File: config.mk
export PLATFORM = ihp-sg13g2
export DESIGN_NAME = imem_loader_flat
export DESIGN_NICKNAME = d
export VERILOG_FILES = /design/src/rtl/imem_loader_if.sv /design/src/rtl/imem_loader.sv /design/src/flat_wrapper.sv
export SDC_FILE = /design/constraint.sdc
export NUM_CORES = 1
export LEC_CHECK = 0
export ABC_CLOCK_PERIOD_IN_PS = 8500
export BUFFER_PORTS_ARGS = -buffer_cell sg13g2_buf_2
export CAP_MARGIN = 20
export CORE_AREA = 18 18 175 178
export DETAILED_ROUTE_END_ITERATION = 10
export DIE_AREA = 0 0 193 196
export PLACE_DENSITY = 0.87
export SYNTH_ARGS = -nofsm -noshare
export SYNTH_HDL_FRONTEND = slang
export SYNTH_SLANG_ARGS = --single-unit
export TNS_END_PERCENT = 10
File: constraint.sdc
create_clock -name clk -period 8.5 [get_ports clk]
set_input_delay 1.7 -clock clk [delete_from_list [all_inputs] [get_ports clk]]
set_output_delay 1.7 -clock clk [all_outputs]
set_load 0.1 [all_outputs]
File: src/rtl/imem_loader_if.sv
// Byte-stream and instruction-memory write-port bundle for imem_loader.
// master = loader side, slave = stream source / memory side.
interface imem_loader_if;
  logic        byte_valid;
  logic [7:0]  byte_data;
  logic        byte_ready;
  logic        we;
  logic [31:0] waddr;
  logic [31:0] wdata;

  modport master (
    input  byte_valid, byte_data,
    output byte_ready, we, waddr, wdata
  );

  modport slave (
    output byte_valid, byte_data,
    input  byte_ready, we, waddr, wdata
  );
endinterface

File: src/rtl/imem_loader.sv
// Boot loader: reads a little-endian length N and N words from a byte stream, writes them to IMEM.
// Optional trailing checksum stage enabled by defining LOADER_CHECKSUM_EN.
module imem_loader #(
  parameter int unsigned DEPTH     = 256,
  parameter logic [31:0] BASE_ADDR = 32'h0000_0000
) (
  input  logic               clk,
  input  logic               rst,
  input  logic               start,
  imem_loader_if.master      bus,
  output logic               busy,
  output logic               done,
  output logic               err,
  output logic               cpu_rst,
  output logic [31:0]        word_count
);

`ifdef LOADER_CHECKSUM_EN
  typedef enum logic [2:0] {
    IDLE = 3'd0, LEN = 3'd1, DATA = 3'd2, DONE = 3'd3, ERR = 3'd4, CHK = 3'd5
  } state_t;
  localparam state_t LOAD_END = CHK;
`else
  typedef enum logic [2:0] {
    IDLE = 3'd0, LEN = 3'd1, DATA = 3'd2, DONE = 3'd3, ERR = 3'd4
  } state_t;
  localparam state_t LOAD_END = DONE;
`endif

  localparam logic [31:0] DEPTH_W = 32'(DEPTH);

  state_t      state_r;
  state_t      next_state_s;
  logic [1:0]  byte_cnt_r;
  logic [31:0] shift_r;
  logic [31:0] word_idx_r;
  logic [31:0] word_count_r;
  logic        byte_ready_r;
  logic        we_r;
  logic [31:0] waddr_r;
  logic [31:0] wdata_r;
  logic        busy_r;
  logic        done_r;
  logic        err_r;
  logic        cpu_rst_r;
`ifdef LOADER_CHECKSUM_EN
  logic [31:0] sum_r;
`endif

  logic        accept_s;
  logic        word_end_s;
  logic        last_word_s;
  logic        start_load_s;
  logic [31:0] word_s;

  assign accept_s     = bus.byte_valid & byte_ready_r;
  assign word_end_s   = accept_s & (byte_cnt_r == 2'd3);
  // Newest byte enters at the top, so after four shifts the first byte sits in bits 7:0.
  assign word_s       = {bus.byte_data, shift_r[31:8]};
  assign last_word_s  = (word_idx_r == (word_count_r - 32'd1));
  assign start_load_s = start & ((state_r == IDLE) | (state_r == DONE) | (state_r == ERR));

  // Next-state decode.
  always_comb begin
    next_state_s = state_r;
    case (state_r)
      IDLE, DONE, ERR: begin
        if (start) next_state_s = LEN;
        else       next_state_s = state_r;
      end
      LEN: begin
        if (!word_end_s)              next_state_s = LEN;
        else if (word_s == 32'd0)     next_state_s = LOAD_END;
        else if (word_s > DEPTH_W)    next_state_s = ERR;
        else                          next_state_s = DATA;
      end
      DATA: begin
        if (word_end_s && last_word_s) next_state_s = LOAD_END;
        else                           next_state_s = DATA;
      end
`ifdef LOADER_CHECKSUM_EN
      CHK: begin
        if (!word_end_s)          next_state_s = CHK;
        else if (word_s == sum_r) next_state_s = DONE;
        else                      next_state_s = ERR;
      end
`endif
      default: next_state_s = IDLE;
    endcase
  end

  // State register and registered status outputs decoded from the upcoming state.
  always_ff @(posedge clk or posedge rst) begin
    if (rst) begin
      state_r      <= IDLE;
      byte_ready_r <= 1'b0;
      busy_r       <= 1'b0;
      done_r       <= 1'b0;
      err_r        <= 1'b0;
      cpu_rst_r    <= 1'b1;
    end else begin
      state_r      <= next_state_s;
`ifdef LOADER_CHECKSUM_EN
      byte_ready_r <= (next_state_s == LEN) | (next_state_s == DATA) | (next_state_s == CHK);
      busy_r       <= (next_state_s == LEN) | (next_state_s == DATA) | (next_state_s == CHK);
`else
      byte_ready_r <= (next_state_s == LEN) | (next_state_s == DATA);
      busy_r       <= (next_state_s == LEN) | (next_state_s == DATA);
`endif
      done_r       <= (next_state_s == DONE);
      err_r        <= (next_state_s == ERR);
      cpu_rst_r    <= (next_state_s != DONE);
    end
  end

  // Byte assembly, length latch, write pulse and running sum.
  always_ff @(posedge clk or posedge rst) begin
    if (rst) begin
      byte_cnt_r   <= 2'd0;
      shift_r      <= 32'd0;
      word_idx_r   <= 32'd0;
      word_count_r <= 32'd0;
      we_r         <= 1'b0;
      waddr_r      <= 32'd0;
      wdata_r      <= 32'd0;
`ifdef LOADER_CHECKSUM_EN
      sum_r        <= 32'd0;
`endif
    end else begin
      we_r <= 1'b0;
      if (start_load_s) begin
        byte_cnt_r   <= 2'd0;
        shift_r      <= 32'd0;
        word_idx_r   <= 32'd0;
        word_count_r <= 32'd0;
`ifdef LOADER_CHECKSUM_EN
        sum_r        <= 32'd0;
`endif
      end else if (accept_s) begin
        byte_cnt_r <= byte_cnt_r + 2'd1;
        shift_r    <= word_s;
        if (word_end_s && (state_r == LEN)) begin
          word_count_r <= word_s;
        end else if (word_end_s && (state_r == DATA)) begin
          we_r    <= 1'b1;
          waddr_r <= BASE_ADDR + (word_idx_r << 2);
          wdata_r <= word_s;
`ifdef LOADER_CHECKSUM_EN
          sum_r   <= sum_r + word_s;
`endif
          // Index stops at the last word so it never passes DEPTH-1.
          if (!last_word_s) word_idx_r <= word_idx_r + 32'd1;
        end
      end
    end
  end

  assign bus.byte_ready = byte_ready_r;
  assign bus.we         = we_r;
  assign bus.waddr      = waddr_r;
  assign bus.wdata      = wdata_r;
  assign busy           = busy_r;
  assign done           = done_r;
  assign err            = err_r;
  assign cpu_rst        = cpu_rst_r;
  assign word_count     = word_count_r;

endmodule

File: src/flat_wrapper.sv
// flat-port wrapper written by rule: the top's interface ports become plain ports
module imem_loader_flat 
#(
  parameter int unsigned DEPTH     = 256,
  parameter logic [31:0] BASE_ADDR = 32'h0000_0000
)
  (clk, rst, start, busy, done, err, cpu_rst, word_count, bus_byte_valid, bus_byte_data, bus_byte_ready, bus_we, bus_waddr, bus_wdata);
  imem_loader_if bus_i ();
  input  logic clk;
  input  logic rst;
  input  logic start;
  output logic busy;
  output logic done;
  output logic err;
  output logic cpu_rst;
  output logic [31:0] word_count;
  input wire logic [$bits(bus_i.byte_valid)-1:0] bus_byte_valid;
  input wire logic [$bits(bus_i.byte_data)-1:0] bus_byte_data;
  output wire logic [$bits(bus_i.byte_ready)-1:0] bus_byte_ready;
  output wire logic [$bits(bus_i.we)-1:0] bus_we;
  output wire logic [$bits(bus_i.waddr)-1:0] bus_waddr;
  output wire logic [$bits(bus_i.wdata)-1:0] bus_wdata;
  assign bus_i.byte_valid = bus_byte_valid;
  assign bus_i.byte_data = bus_byte_data;
  assign bus_byte_ready = bus_i.byte_ready;
  assign bus_we = bus_i.we;
  assign bus_waddr = bus_i.waddr;
  assign bus_wdata = bus_i.wdata;
  imem_loader #(.DEPTH(DEPTH), .BASE_ADDR(BASE_ADDR)) u_core (.clk(clk), .rst(rst), .start(start), .bus(bus_i), .busy(busy), .done(done), .err(err), .cpu_rst(cpu_rst), .word_count(word_count));
endmodule
* Word-level counts from Yosys, hierarchy flattened
Cells that the tools add are included.
** Storage, ports and cells
- Bits in registers :: 168
** Cells by class
- Order comparisons :: 1
- Add/subtract/negate cells :: 3
- Reductions and logical operators :: 12
- Eq/ne operators :: 13
- Muxes and demuxes :: 22
- Bitwise gates (word level) :: 8
** Operators with widths (count)
- $mux W32 :: 10
- $add A32 B1 Y32 const B :: 1
- $eq A32 B32 Y1 :: 1
- $gt A32 B9 Y1 const B :: 1
- $logic_not A32 Y1 :: 1
- $sub A32 B1 Y32 const B :: 1
- $eq A3 B2 Y1 const B :: 4
- $mux W3 :: 4
- $pmux W3 S3 :: 1
- $reduce_and A4 Y1 :: 2
- $eq A3 B1 Y1 const B :: 2
- $eq A3 B3 Y1 const B :: 2
- $reduce_bool A2 Y1 :: 3
- $mux W1 :: 5
- $mux W2 :: 2
- $and A1 B1 Y1 :: 3
- $logic_and A1 B1 Y1 :: 3
- $logic_not A3 Y1 :: 1
- $ne A3 B2 Y1 const B :: 1
- $or A1 B1 Y1 :: 3
- $reduce_or A3 Y1 :: 1
- $add A2 B1 Y2 const B :: 1
- $eq A2 B2 Y1 const B :: 1
- $ne A2 B1 Y1 const B :: 1
- 3 further kinds :: 4

* Longest topological paths before layout
Gate-level depths: netlist of the first run.
- Word-level depth :: 7
- Depth in mapped cells :: 14

* Least setup slack after synthesis of the first run
Ideal clock, no wire load.
- Path type :: input to register
- From :: input bus_byte_valid
- To :: register u_core.word_idx_r[30]
- Path slack :: 5427 ps
- Cell stages on the path :: 10
- Path buffers :: 3
- Library setup time :: 122 ps
- Required time :: 8378 ps
- Data arrival time :: 2951 ps
- Path through :: and2_1 > buf_1 > nand3_1 > buf_1 > nor4_1 > inv_1 > a21o_2 > buf_8 > nor4_1 > mux2_1
** On the way
- Cells in the longest elaborated chain, start to end :: 5
- Elaborated cells on any way between the ends :: 8
** Ends and longest elaborated chain
- start: declaration :: RTL line flat_wrapper.sv:17 : input wire logic [$bits(bus_i.byte_valid)-1:0] bus_byte_valid;
- $and A1 B1 Y1 * :: RTL line imem_loader.sv:56 : assign accept_s = bus.byte_valid & byte_ready_r;
- $and A1 B1 Y1 :: RTL line imem_loader.sv:57 : assign word_end_s = accept_s & (byte_cnt_r == 2'd3);
- $logic_and A1 B1 Y1 (on tied branches) :: RTL line imem_loader.sv:142, imem_loader.sv:144
- $ne A2 B1 Y1 (no source line) / $reduce_bool A2 Y1 (equally long branches)
- $reduce_and A4 Y1 (no source line) *
- end signal: assignment :: RTL line imem_loader.sv:152 : if (!last_word_s) word_idx_r <= word_idx_r + 32'd1;
- end: declaration :: RTL line imem_loader.sv:36 : logic [31:0] word_idx_r;
Mark *: on every way between the ends. The rest lies on a longest branch, timed or not.
A chain may end at the register's enable or synchronous reset.

* Worst setup path in the final report of the first run
- From :: input bus_byte_valid
- To :: register u_core.word_idx_r[23]
The elaborated chain is that of the path after synthesis.

==> results.sh, run 1 <==
export IMPL_drtAntennaViolNets=0
export IMPL_core_area_mm2=0.02484
export IMPL_grt_pass1_vias=6509
export IMPL_yosysSeqAreaShare_pct=51.23
export IMPL_fillers=1098
export IMPL_leakage_nw=585.4
export IMPL_finalSetupTns_ns=0
export IMPL_power_density_mw_per_mm2=159.5
export IMPL_fin_crit_ns=3.632
export IMPL_h_tree_depth=5
export IMPL_dp_hpwl_mm=21.25
export IMPL_firstDrtPassIters=4
export IMPL_grt_max_degree=17
export IMPL_p_clk_share_pct=28.7
export IMPL_maxCapViolCount=0
export IMPL_grt_pass1_wl_mm=44.01
export IMPL_nets=1028
export IMPL_endpoint_kind="register"
export IMPL_grt_overflow=0
export IMPL_status="finished, violations left"
export IMPL_worst_r2r_path_depth=12
export IMPL_yosysWarnings=1
export IMPL_cts_root_buffer="buf_8"
export IMPL_utilization_pct=70.27
export IMPL_vias_per_cell=6.442
export IMPL_insertion_delay_ns=0.38
export IMPL_power_internal_mw=1.952
export IMPL_netlist_area_mm2=0.01520
export IMPL_cts_tree="built"
export IMPL_n_tap_cell=0
export IMPL_p_comb_share_pct=26.5
export IMPL_power_frac_seq_pct=44.8
export IMPL_vias=6539
export IMPL_tightestPinTransition_ns=0.6463
export IMPL_cts_made_buffers=49
export IMPL_critical_path_class="input port to register"
export IMPL_post_route_drc_count=0
export IMPL_synth_seq_cells=159
export IMPL_maxSlewViolCount=0
export IMPL_cts_setup_buffers=0
export IMPL_r2r_end="u_core.word_idx_r[6]$_DFFE_PP0P_"
export IMPL_p_total_mw=2.785
export IMPL_fmax_mhz=275.4
export IMPL_slew_headroom_pct=74.23
export IMPL_p_sw_mw=0.8321
export IMPL_crit_fanout=8
export IMPL_crit_arrival_ns=3.88
export IMPL_clockBufferDepth=3
export IMPL_holdCritPathClass="register to register"
export IMPL_startpoint="bus_byte_valid"
export IMPL_wl_per_cell_um=27.80
export IMPL_port_buffers=111
export IMPL_grt_usage_pct=10.06
export IMPL_fanout_violations=1
export IMPL_synth_cell_types=38
export IMPL_post_place_ws_ns=4.469
export IMPL_io_pins=114
export IMPL_violations="max-fanout violations"
export IMPL_cp_start_kind="input port"
export IMPL_ir_worst_vdd_mv=3.913
export IMPL_syn_inst=851
export IMPL_grt_setup_unrepaired="false"
export IMPL_grt_antenna_before_repair=0
export IMPL_layout_drive_gt1_share_pct=18.33
export IMPL_die_h_um=196
export IMPL_syn2layout_area_growth_pct=14.82
export IMPL_die_x_um=193
export IMPL_clk_transition_reported_paths_ns=0.02
export IMPL_rrSetupSlack_ns=5.84
export IMPL_wl_mm=28.22
export IMPL_std_cell_rows=42
export IMPL_first_iter_violations=493
export IMPL_setup_viol=0
export IMPL_ctsResizeCount=0
export IMPL_die_area_mm2=0.03783
export IMPL_ctsHoldBuffers=0
export IMPL_required_ns=8.75
export IMPL_numClockSinks=159
export IMPL_period_share_pct=42.73
export IMPL_r2r_start="u_core.word_count[7]$_DFFE_PP0P_"
export IMPL_finalHoldViolCount=0
export IMPL_fin_worst_skew_ns=0.01317
export IMPL_syn_area_per_cell_um2=17.87
export IMPL_gp_congestion=0.5310
export IMPL_antenna_cells=0
export IMPL_finalWorstSetupSlack_ns=4.868
export IMPL_swShare_pct=29.88
export IMPL_crit_end="u_core.word_idx_r[23]$_DFFE_PP0P_"
export IMPL_start_util_pct=61.20
==> registers in the layout, indices dropped and copies added (netlist names) <==
signal / count
u_core.word_idx_r: 32
u_core.cpu_rst: 1
u_core.word_count: 32
u_core.byte_cnt_r: 2
u_core.state_r: 2
u_core.bus.byte_ready: 1
u_core.bus.we: 1
u_core.shift_r: 24
u_core.done: 1
u_core.bus.waddr: 30
u_core.err: 1
u_core.bus.wdata: 32
==> how the worst min path moves through the flow <==
stage,endpoint,depth (start not counted),startpoint
final,u_core.err$_DFF_PP0_,1,u_core.state_r[1]$_DFF_PP0_
after global routing,u_core.bus.waddr[3]$_DFFE_PP0P_,1,u_core.bus.waddr[3]$_DFFE_PP0P_
after CTS,u_core.err$_DFF_PP0_,1,u_core.state_r[1]$_DFF_PP0_
after detailed placement,u_core.err$_DFF_PP0_,1,u_core.state_r[1]$_DFF_PP0_
after global placement,u_core.err$_DFF_PP0_,1,u_core.state_r[1]$_DFF_PP0_
after floorplan,u_core.err$_DFF_PP0_,1,u_core.state_r[1]$_DFF_PP0_
==> worst max-delay path: stages <==
cell,delay [ns]
buf_2,0.06
and2_1,0.16
nand3_1,0.20
nor4_1,0.55
buf_1,0.31
nand4_1,0.30
buf_1,0.19
nor3_1,0.19
mux2_1,0.21
==> cell usage after synthesis (all sizes together) <==
| cell type | n | share of area (%) |
|---|---|---|
| dfrbpq | 159 | 51 |
| mux2 | 87 | 10 |
| nand2 | 83 | 4.0 |
| buf | 74 | 5.4 |
| o21ai | 57 | 3.4 |
| inv | 53 | 1.9 |
| a21oi | 49 | 3.4 |
| nand3 | 46 | 2.7 |
| nor2 | 46 | 2.2 |
| nor3 | 28 | 1.8 |
| nor4 | 24 | 2.2 |
| and2 | 19 | 1.1 |
| xnor2 | 17 | 1.6 |
| nand4 | 15 | 1.1 |
| xor2 | 15 | 1.4 |
| nand2b | 11 | 0.66 |
| or3 | 11 | 0.92 |
| nor2b | 10 | 0.60 |
| nand3b | 9 | 0.75 |
| or2 | 8 | 0.49 |
| or4 | 8 | 0.76 |
| and4 | 6 | 0.57 |
| a221oi | 5 | 0.48 |
| and3 | 5 | 0.42 |
| a22oi | 3 | 0.21 |
| a21o | 2 | 0.18 |
| tielo | 1 | 0.048 |
==> power by group through the flow <==
stage               clock network [mW]  logic, mW  registers (mW)
floorplan                            0      0.466            1.36
detailed placement                   0      0.719            1.25
finish                           0.801      0.738            1.25
global route                     0.840      0.794            1.26
CTS                              0.807      0.729            1.25
global placement                     0      0.705            1.25
==> cell usage in the layout (no fill, tap or decap), types with 16 or more instances in the layout <==
cell,instances
dfrbpq_1,159
buf_2,111
mux2_1,87
nand2_1,82
buf_1,76
o21ai_1,57
inv_1,54
nand3_1,46
nor2_1,45
a21oi_1,37
buf_8,33
nor3_1,25
and2_1,19
nor4_1,17
xnor2_1,17
buf_16,16
==> stage by stage <==
stage	std cells	cell area, um2	hold WS [ns]
after floorplan	852	15210	0.2672
after global placement	965	15950	0.2932
after detailed placement	965	15950	0.2949
after CTS	1015	17460	0.3012
after global routing	1015	17460	0.3269
final	1015	17460	0.3011
==> metal layers <==
layer	track usage [%]	wire length [um]	vias up
Metal1	-	-	3364
Metal2	25.20	14770	2970
Metal3	15.52	12100	201
Metal4	0.4731	1338	4
Metal5	0	12	-
==> logic make-up after synthesis <==
logic type | after synthesis | synth area share, %
AOI/OAI and AO/OA | 116 | 7.625
xor gates and xnor gates | 32 | 3.055
buffers and inverters | 127 | 7.303
DFF | 159 | 51.23
muxes | 87 | 10.38
other | 1 | 0.04773
and+or+nand+nor | 329 | 20.36
==> area by class of cell <==
cell class | count | area (um2) | share of cell area (%)
inverter | 53 | 288.5 | 1.652
tie | 2 | 14.52 | 0.08314
timing repair buffer | 187 | 1559 | 8.927
multi-input combinational | 564 | 6298 | 36.07
sequential | 159 | 7789 | 44.62
clock buffer | 49 | 1504 | 8.616
clock inverter | 1 | 5.443 | 0.03118
Power figures use the tool's default switching activity.
==> run 2: changes to the inputs <==
--- a/config.mk
+++ b/config.mk
@@ -5,13 +5,13 @@
 export SDC_FILE = /design/constraint.sdc
 export NUM_CORES = 1
 export LEC_CHECK = 0
-export ABC_CLOCK_PERIOD_IN_PS = 8500
+export ABC_CLOCK_PERIOD_IN_PS = 3100
 export BUFFER_PORTS_ARGS = -buffer_cell sg13g2_buf_2
 export CAP_MARGIN = 20
-export CORE_AREA = 18 18 175 178
+export CORE_AREA = 18 18 189 192
 export DETAILED_ROUTE_END_ITERATION = 10
-export DIE_AREA = 0 0 193 196
-export PLACE_DENSITY = 0.87
+export DIE_AREA = 0 0 207 210
+export PLACE_DENSITY = 0.78
 export SYNTH_ARGS = -nofsm -noshare
 export SYNTH_HDL_FRONTEND = slang
 export SYNTH_SLANG_ARGS = --single-unit
==> constraint.sdc (replaced) <==
create_clock -name clk -period 3.1 [get_ports clk]
set_input_delay 0.62 -clock clk [delete_from_list [all_inputs] [get_ports clk]]
set_output_delay 0.62 -clock clk [all_outputs]
set_load 0.1 [all_outputs]
==> run 2 against run 1 <==
The flow still finishes with violations (max-fanout violations). Largest cell class unchanged. Sequential power grew to 2.7 times the previous value. First-iteration DRC count is 17% lower. Register-to-register slack got worse by 5.2 ns. Sequential share of layout area is essentially flat.
==> results.sh, run 2 (synthesized netlist as in run 1, its figures left out) <==
export IMPL_finalNonFillerCells=1017
export IMPL_swShare_pct=29.56
export IMPL_maxSlewViolCount=0
export IMPL_clk_transition_reported_paths_ns=0.03
export IMPL_worst_r2r_path_depth=12
export IMPL_max_stage_delay_ns=0.35
export IMPL_insertion_delay_ns=0.37
export IMPL_grt_max_degree=17
export IMPL_dp_hpwl_mm=21.94
export IMPL_nets=1030
export IMPL_n_tap_cell=0
export IMPL_cts_tree="built"
export IMPL_port_buffers=111
export IMPL_p_comb_share_pct=26.1
export IMPL_post_place_ws_ns=0.6795
export IMPL_fin_worst_skew_ns=0.007169
export IMPL_cp_slowest_cell="nand3_1"
export IMPL_cts_made_buffers=49
export IMPL_wl_per_cell_um=27.99
export IMPL_routed_wl_metal3_mm=12.86
export IMPL_p_total_mw=7.600
export IMPL_critPathBufInv=3
export IMPL_setup_viol=0
export IMPL_tightestPinTransition_ns=0.3238
export IMPL_start_util_pct=52.46
export IMPL_die_x_um=207
export IMPL_p_clk_share_pct=28.9
export IMPL_ctsHoldBuffers=0
export IMPL_power_internal_mw=5.353
export IMPL_slew_headroom_pct=87.09
export IMPL_layout_commonest_cell="dfrbpq_1"
export IMPL_utilization_pct=60.29
export IMPL_cp_start_kind="register"
export IMPL_ir_worst_vdd_mv=12.54
export IMPL_cts_setup_buffers=0
export IMPL_fin_crit_ns=2.473
export IMPL_finalWorstSetupSlack_ns=0.6272
export IMPL_path_depth=12
export IMPL_post_route_drc_count=0
export IMPL_violations="max-fanout violations"
export IMPL_fmax_mhz=404.4
export IMPL_grt_pass1_vias=6640
export IMPL_critical_path_class="register to register"
export IMPL_cp_top_family="simple AND/OR/NAND/NOR gates"
export IMPL_wl_metal2_mm=14.75
export IMPL_holdCritPathClass="register to register"
export IMPL_dp_cells=967
export IMPL_clockBufferDepth=3
export IMPL_period_share_pct=79.77
export IMPL_antenna_cells=0
export IMPL_required_ns=3.35
export IMPL_h_tree_depth=5
export IMPL_vias=6499
export IMPL_leakage_nw=839.7
export IMPL_drtAntennaViolNets=0
export IMPL_die_area_mm2=0.04347
export IMPL_holdPathStages=1
export IMPL_crit_arrival_ns=2.73
export IMPL_syn2layout_area_growth_pct=14.94
export IMPL_routed_wl_metal4_um=851
export IMPL_finalHoldViolCount=0
export IMPL_crit_fanout=8
export IMPL_power_density_mw_per_mm2=434.9
export IMPL_numClockSinks=159
export IMPL_endpoint_kind="register"
export IMPL_ctsResizeCount=0
export IMPL_die_h_um=210
export IMPL_p_sw_mw=2.247
export IMPL_wl_mm=28.46
export IMPL_vias_per_cell=6.390
export IMPL_grt_antenna_before_repair=0
export IMPL_grt_pass1_wl_mm=44.65
export IMPL_path_cells="nor4_2, nand3_1, buf_1, or4_1, nor3_1, nor3_2, a221oi_1, a21o_2, buf_2, buf_1, nor3_1, mux2_1"
export IMPL_finalSetupTns_ns=0
export IMPL_io_pins=114
export IMPL_maxCapViolCount=0
export IMPL_layout_drive_gt1_share_pct=18.49
export IMPL_firstDrtPassIters=5
export IMPL_final_cell_mix="dfrbpq_1 (159), buf_2 (112), mux2_1 (87), nand2_1 (82), buf_1 (77)"
export IMPL_grt_setup_unrepaired="false"
export IMPL_grt_overflow=0
export IMPL_grt_usage_pct=8.825
export IMPL_core_area_mm2=0.02899
export IMPL_std_cell_rows=45
export IMPL_cts_root_buffer="buf_8"
export IMPL_power_frac_seq_pct=45.0
export IMPL_fanout_violations=1
export IMPL_status="finished, violations left"
export IMPL_gp_congestion=0.5492
export IMPL_first_iter_violations=411
==> run 2: cell types whose count changed in the layout (fill, tap and decap cells not counted), sizes merged <==
cell  before  now
buf      236  238
==> run 2: path summary, 6_finish.rpt <==
path	start	endpoint	slack (ns)
setup / recovery	u_core.word_count[6]$_DFFE_PP0P_	u_core.word_idx_r[3]$_DFFE_PP0P_	0.63
hold / removal	u_core.state_r[1]$_DFF_PP0_	u_core.err$_DFF_PP0_	0.31
setup reg to reg	u_core.word_count[6]$_DFFE_PP0P_	u_core.word_idx_r[3]$_DFFE_PP0P_	0.63
hold reg to reg	u_core.state_r[1]$_DFF_PP0_	u_core.err$_DFF_PP0_	0.31
max in group asynchronous	rst	u_core.word_idx_r[4]$_DFFE_PP0P_	1.84
min in group asynchronous	rst	u_core.bus.wdata[19]$_DFFE_PP0P_	0.50
==> run 2: layer usage <==
metal   GRT usage [%]  vias to the layer above  part of all wire [%]
Metal2          21.77                     2974                    52
Metal5              0                        -                     0
Metal1              -                     3374                     -
Metal4        0.05992                        0                   3.0
Metal3          14.17                      151                    45
==> run 2: final cells by class <==
| class | instances | area (um2) |
|---|---|---|
| flip-flops and latches | 159 | 7789 |
| repair buffers | 189 | 1575 |
| multi-input cells | 564 | 6298 |
| clock buffers | 49 | 1504 |
| fillers | 1461 | 11510 |
| clock inverters | 1 | 5.443 |
| tie cells | 2 | 14.52 |
| inverters | 53 | 290.3 |
==> run 2: power by group through the flow <==
| stage | clock network, mW | logic, mW | registers (mW) |
|---|---|---|---|
| 3_3_place_gp | 0 | 1.93 | 3.44 |
| 2_1_floorplan | 0 | 1.28 | 3.71 |
| 3_5_place_dp | 0 | 1.95 | 3.45 |
| 5_1_grt | 2.30 | 2.14 | 3.46 |
| 4_1_cts | 2.22 | 1.96 | 3.43 |
| 6_report | 2.20 | 1.98 | 3.42 |
==> run 2: metrics by stage <==
stage	instance area, um2	hold WS, ns
2_1_floorplan	15210	0.2672
3_3_place_gp	15970	0.2919
3_5_place_dp	15970	0.2944
4_1_cts	17480	0.3080
5_1_grt	17480	0.3194
6_report	17480	0.3117
==> run 2: worst register-to-register path: stages (launching register included) <==
cell,delay [ns]
dfrbpq_1,0.22
nor4_2,0.25
nand3_1,0.35
buf_1,0.18
or4_1,0.28
nor3_1,0.15
nor3_2,0.08
a221oi_1,0.16
a21o_2,0.19
buf_2,0.12
buf_1,0.15
nor3_1,0.08
mux2_1,0.14
==> run 3: changes to the inputs <==
--- a/config.mk
+++ b/config.mk
@@ -5,13 +5,14 @@
 export SDC_FILE = /design/constraint.sdc
 export NUM_CORES = 1
 export LEC_CHECK = 0
-export ABC_CLOCK_PERIOD_IN_PS = 3100
+export ABC_AREA = 1
+export ABC_CLOCK_PERIOD_IN_PS = 2500
 export BUFFER_PORTS_ARGS = -buffer_cell sg13g2_buf_2
 export CAP_MARGIN = 20
-export CORE_AREA = 18 18 189 192
+export CORE_AREA = 18 18 177 180
 export DETAILED_ROUTE_END_ITERATION = 10
-export DIE_AREA = 0 0 207 210
-export PLACE_DENSITY = 0.78
+export DIE_AREA = 0 0 195 198
+export PLACE_DENSITY = 0.81
 export SYNTH_ARGS = -nofsm -noshare
 export SYNTH_HDL_FRONTEND = slang
 export SYNTH_SLANG_ARGS = --single-unit
==> constraint.sdc (replaced) <==
create_clock -name clk -period 2.5 [get_ports clk]
set_input_delay 0.5 -clock clk [delete_from_list [all_inputs] [get_ports clk]]
set_output_delay 0.5 -clock clk [all_outputs]
set_load 0.1 [all_outputs]
==> run 3 against run 2 <==
The flow finishes with violations (max-fanout violations, negative setup slack). Clock skew down 0.0013 ns. Die area down 11%. Via count up 15%. Non-clock buffer count up 108. Count of clock-buffer cells in the layout unchanged. Sequential share of layout area down 1.4 points. Synthesized cell count up 11%. Critical endpoint is now u_core.word_idx_r[24]$_DFFE_PP0P_. Largest power group unchanged. Sequential power up 21%.
==> results.sh, run 3 <==
export IMPL_std_cell_rows=42
export IMPL_p_total_mw=10.66
export IMPL_grt_pass1_vias=7232
export IMPL_fanout_violations=1
export IMPL_grt_max_degree=17
export IMPL_vias=7497
export IMPL_status="finished, violations left"
export IMPL_die_h_um=198
export IMPL_syn_inst=942
export IMPL_yosys_top_cells_area="dfrbpq_1 (54%), nand2_1 (12%), o21ai_1 (7.5%)"
export IMPL_clk_transition_reported_paths_ns=0.03
export IMPL_violations="max-fanout violations, negative setup slack"
export IMPL_cts_made_buffers=49
export IMPL_utilization_pct=71.83
export IMPL_period_share_pct=118.8
export IMPL_first_iter_violations=481
export IMPL_power_density_mw_per_mm2=590.2
export IMPL_h_tree_depth=5
export IMPL_leakage_nw=564.5
export IMPL_fin_area_mm2=0.01806
export IMPL_cts_root_buffer="buf_8"
export IMPL_holdPathStages=2
export IMPL_setup_viol=36
export IMPL_fin_worst_skew_ns=0.005916
export IMPL_antenna_cells=0
export IMPL_netlist_area_mm2=0.01436
export IMPL_grt_usage_pct=10.65
export IMPL_n_tap_cell=0
export IMPL_slew_headroom_pct=88.52
export IMPL_synth_most_common_cell="nand2_1"
export IMPL_clockBufferDepth=3
export IMPL_worst_r2r_path_depth=23
export IMPL_endpoint_kind="register"
export IMPL_holdCritPathClass="register to register"
export IMPL_dpl_instance_area_mm2=0.01626
export IMPL_critical_path_class="register to register"
export IMPL_crit_arrival_ns=3.21
export IMPL_syn2layout_area_growth_pct=25.82
export IMPL_grt_pass1_wl_mm=48.16
export IMPL_finalWorstSetupSlack_ns=-0.4693
export IMPL_cts_tree="built"
export IMPL_vias_per_cell=6.012
export IMPL_grt_setup_unrepaired="true"
export IMPL_drtAntennaViolNets=0
export IMPL_final_cell_mix="nand2_1 (232), buf_1 (166), dfrbpq_1 (158), buf_2 (122), o21ai_1 (119)"
export IMPL_syn_area_per_cell_um2=15.24
export IMPL_die_x_um=195
export IMPL_wl_per_cell_um=25.02
export IMPL_required_ns=2.74
export IMPL_wl_mm=31.20
export IMPL_synth_seq_cells=159
export IMPL_maxCapViolCount=0
export IMPL_nets=1260
export IMPL_ir_worst_vdd_mv=11.32
export IMPL_finalSetupTns_ns=-15.26
export IMPL_io_pins=114
export IMPL_grt_antenna_before_repair=0
export IMPL_finalHoldWorstSlack_ns=0.2836
export IMPL_layout_drive_gt1_share_pct=18.52
export IMPL_yosysWarnings=1
export IMPL_synth_top_area_cell="dfrbpq_1"
export IMPL_finalHoldViolCount=0
export IMPL_crit_fanout=8
export IMPL_synth_top_area_share_pct=54.25
export IMPL_tightestPinTransition_ns=0.2879
export IMPL_post_route_drc_count=0
export IMPL_grt_overflow=0
export IMPL_synthTopCellsByCount="nand2_1 (246), dfrbpq_1 (159), o21ai_1 (119)"
export IMPL_dp_hpwl_mm=23.14
export IMPL_yosysSeqAreaShare_pct=54.25
export IMPL_firstDrtPassIters=5
export IMPL_layout_commonest_cell="nand2_1"
export IMPL_fillers=1172
export IMPL_numClockSinks=159
export IMPL_start_util_pct=57.09
export IMPL_maxSlewViolCount=0
export IMPL_die_area_mm2=0.03861
export IMPL_core_area_mm2=0.02515
export IMPL_fmax_mhz=336.8
export IMPL_synth_cell_types=29
export IMPL_fin_crit_ns=2.969
export IMPL_ys_flop_type="dfrbpq_1"
export IMPL_gp_congestion=0.5362
export IMPL_cp_start_kind="register"
export IMPL_insertion_delay_ns=0.37
export IMPL_port_buffers=111
-- run 3: what timing repair did --
| item | CTS | global route |
|---|---|---|
| hold buffers | 0 | 0 |
| pin swaps | 5 | 4 |
| setup endpoints to repair | 36 | 36 |
| resized for setup | 20 | 19 |
| setup buffers | 12 | 3 |
-- run 3: per-layer routing --
metal / vias to the layer above / wire length (um) / track usage, %
Metal5: - / 46 / 0
Metal4: 4 / 1625 / 0.5795
Metal3: 272 / 13130 / 15.85
Metal2: 3419 / 16390 / 27.71
Metal1: 3802 / - / -
-- run 3: worst max-delay path: stages, from the launching register on --
cell and delay, ns:
dfrbpq_2 0.19, nor2_2 0.07, nand4_1 0.17, nor3_2 0.13
nand4_1 0.16, nor3_2 0.12, nand4_1 0.16, nor3_2 0.14
nand4_1 0.16, nor3_2 0.14, nand4_1 0.18, nor3_2 0.11
nand3_1 0.10, buf_4 0.11, nor3_2 0.11, nor2_2 0.07
nor2_2 0.07, nand3_1 0.12, buf_2 0.12, nand2_2 0.06
nand2_2 0.12, buf_8 0.13, nand2_1 0.04, nand2_1 0.06
-- run 3: path summary, 6_finish.rpt --
check / start / end / slack (ns)
hold / removal: u_core.bus.waddr[21]$_DFFE_PP0P_ / u_core.bus.waddr[21]$_DFFE_PP0P_ / 0.28
hold reg to reg: u_core.bus.waddr[21]$_DFFE_PP0P_ / u_core.bus.waddr[21]$_DFFE_PP0P_ / 0.28
max in group asynchronous: rst / u_core.bus.waddr[26]$_DFFE_PP0P_ / 1.42
setup / recovery: u_core.word_count[1]$_DFFE_PP0P_ / u_core.word_idx_r[24]$_DFFE_PP0P_ / -0.47
min in group asynchronous: rst / u_core.bus.wdata[2]$_DFFE_PP0P_ / 0.40
setup reg to reg: u_core.word_count[1]$_DFFE_PP0P_ / u_core.word_idx_r[24]$_DFFE_PP0P_ / -0.47
-- run 3: cell type report --
| cell class | count | area (um2) | area share (%) |
|---|---|---|---|
| Inverter | 105 | 575.2 | 3.184 |
| Timing Repair Buffer | 297 | 2509 | 13.89 |
| Multi-Input combinational cell | 634 | 5665 | 31.36 |
| Sequential cell | 159 | 7791 | 43.13 |
| Clock inverter | 1 | 5.443 | 0.03013 |
| Tie cell | 2 | 14.52 | 0.08035 |
| Clock buffer | 49 | 1504 | 8.327 |
-- run 3: cells by family (layout without fill, tap and decap cells) --
kind of cell	after synthesis	in the layout	synth area share, %
and+or+nand+nor	472	472	27.02
DFF	159	159	54.25
buffers and inverters	148	452	6.963
AOI/OAI and AO/OA	129	129	8.214
xor gates and xnor gates	27	27	2.730
muxes	6	6	0.7709
other	1	2	0.05055
-- run 3: metrics by stage --
step,instances,setup slack (ns)
after floorplan,943,-0.6310
after global placement,1183,-0.2568
after detailed placement,1183,-0.3626
after CTS,1244,-0.3582
after global routing,1247,-0.7346
final,1247,-0.4693
-- run 3: report_power, final --
group | internal [mW] | switching (mW)
combinational | 1.36 | 2.41
sequential | 3.94 | 0.204
clock | 1.90 | 0.843
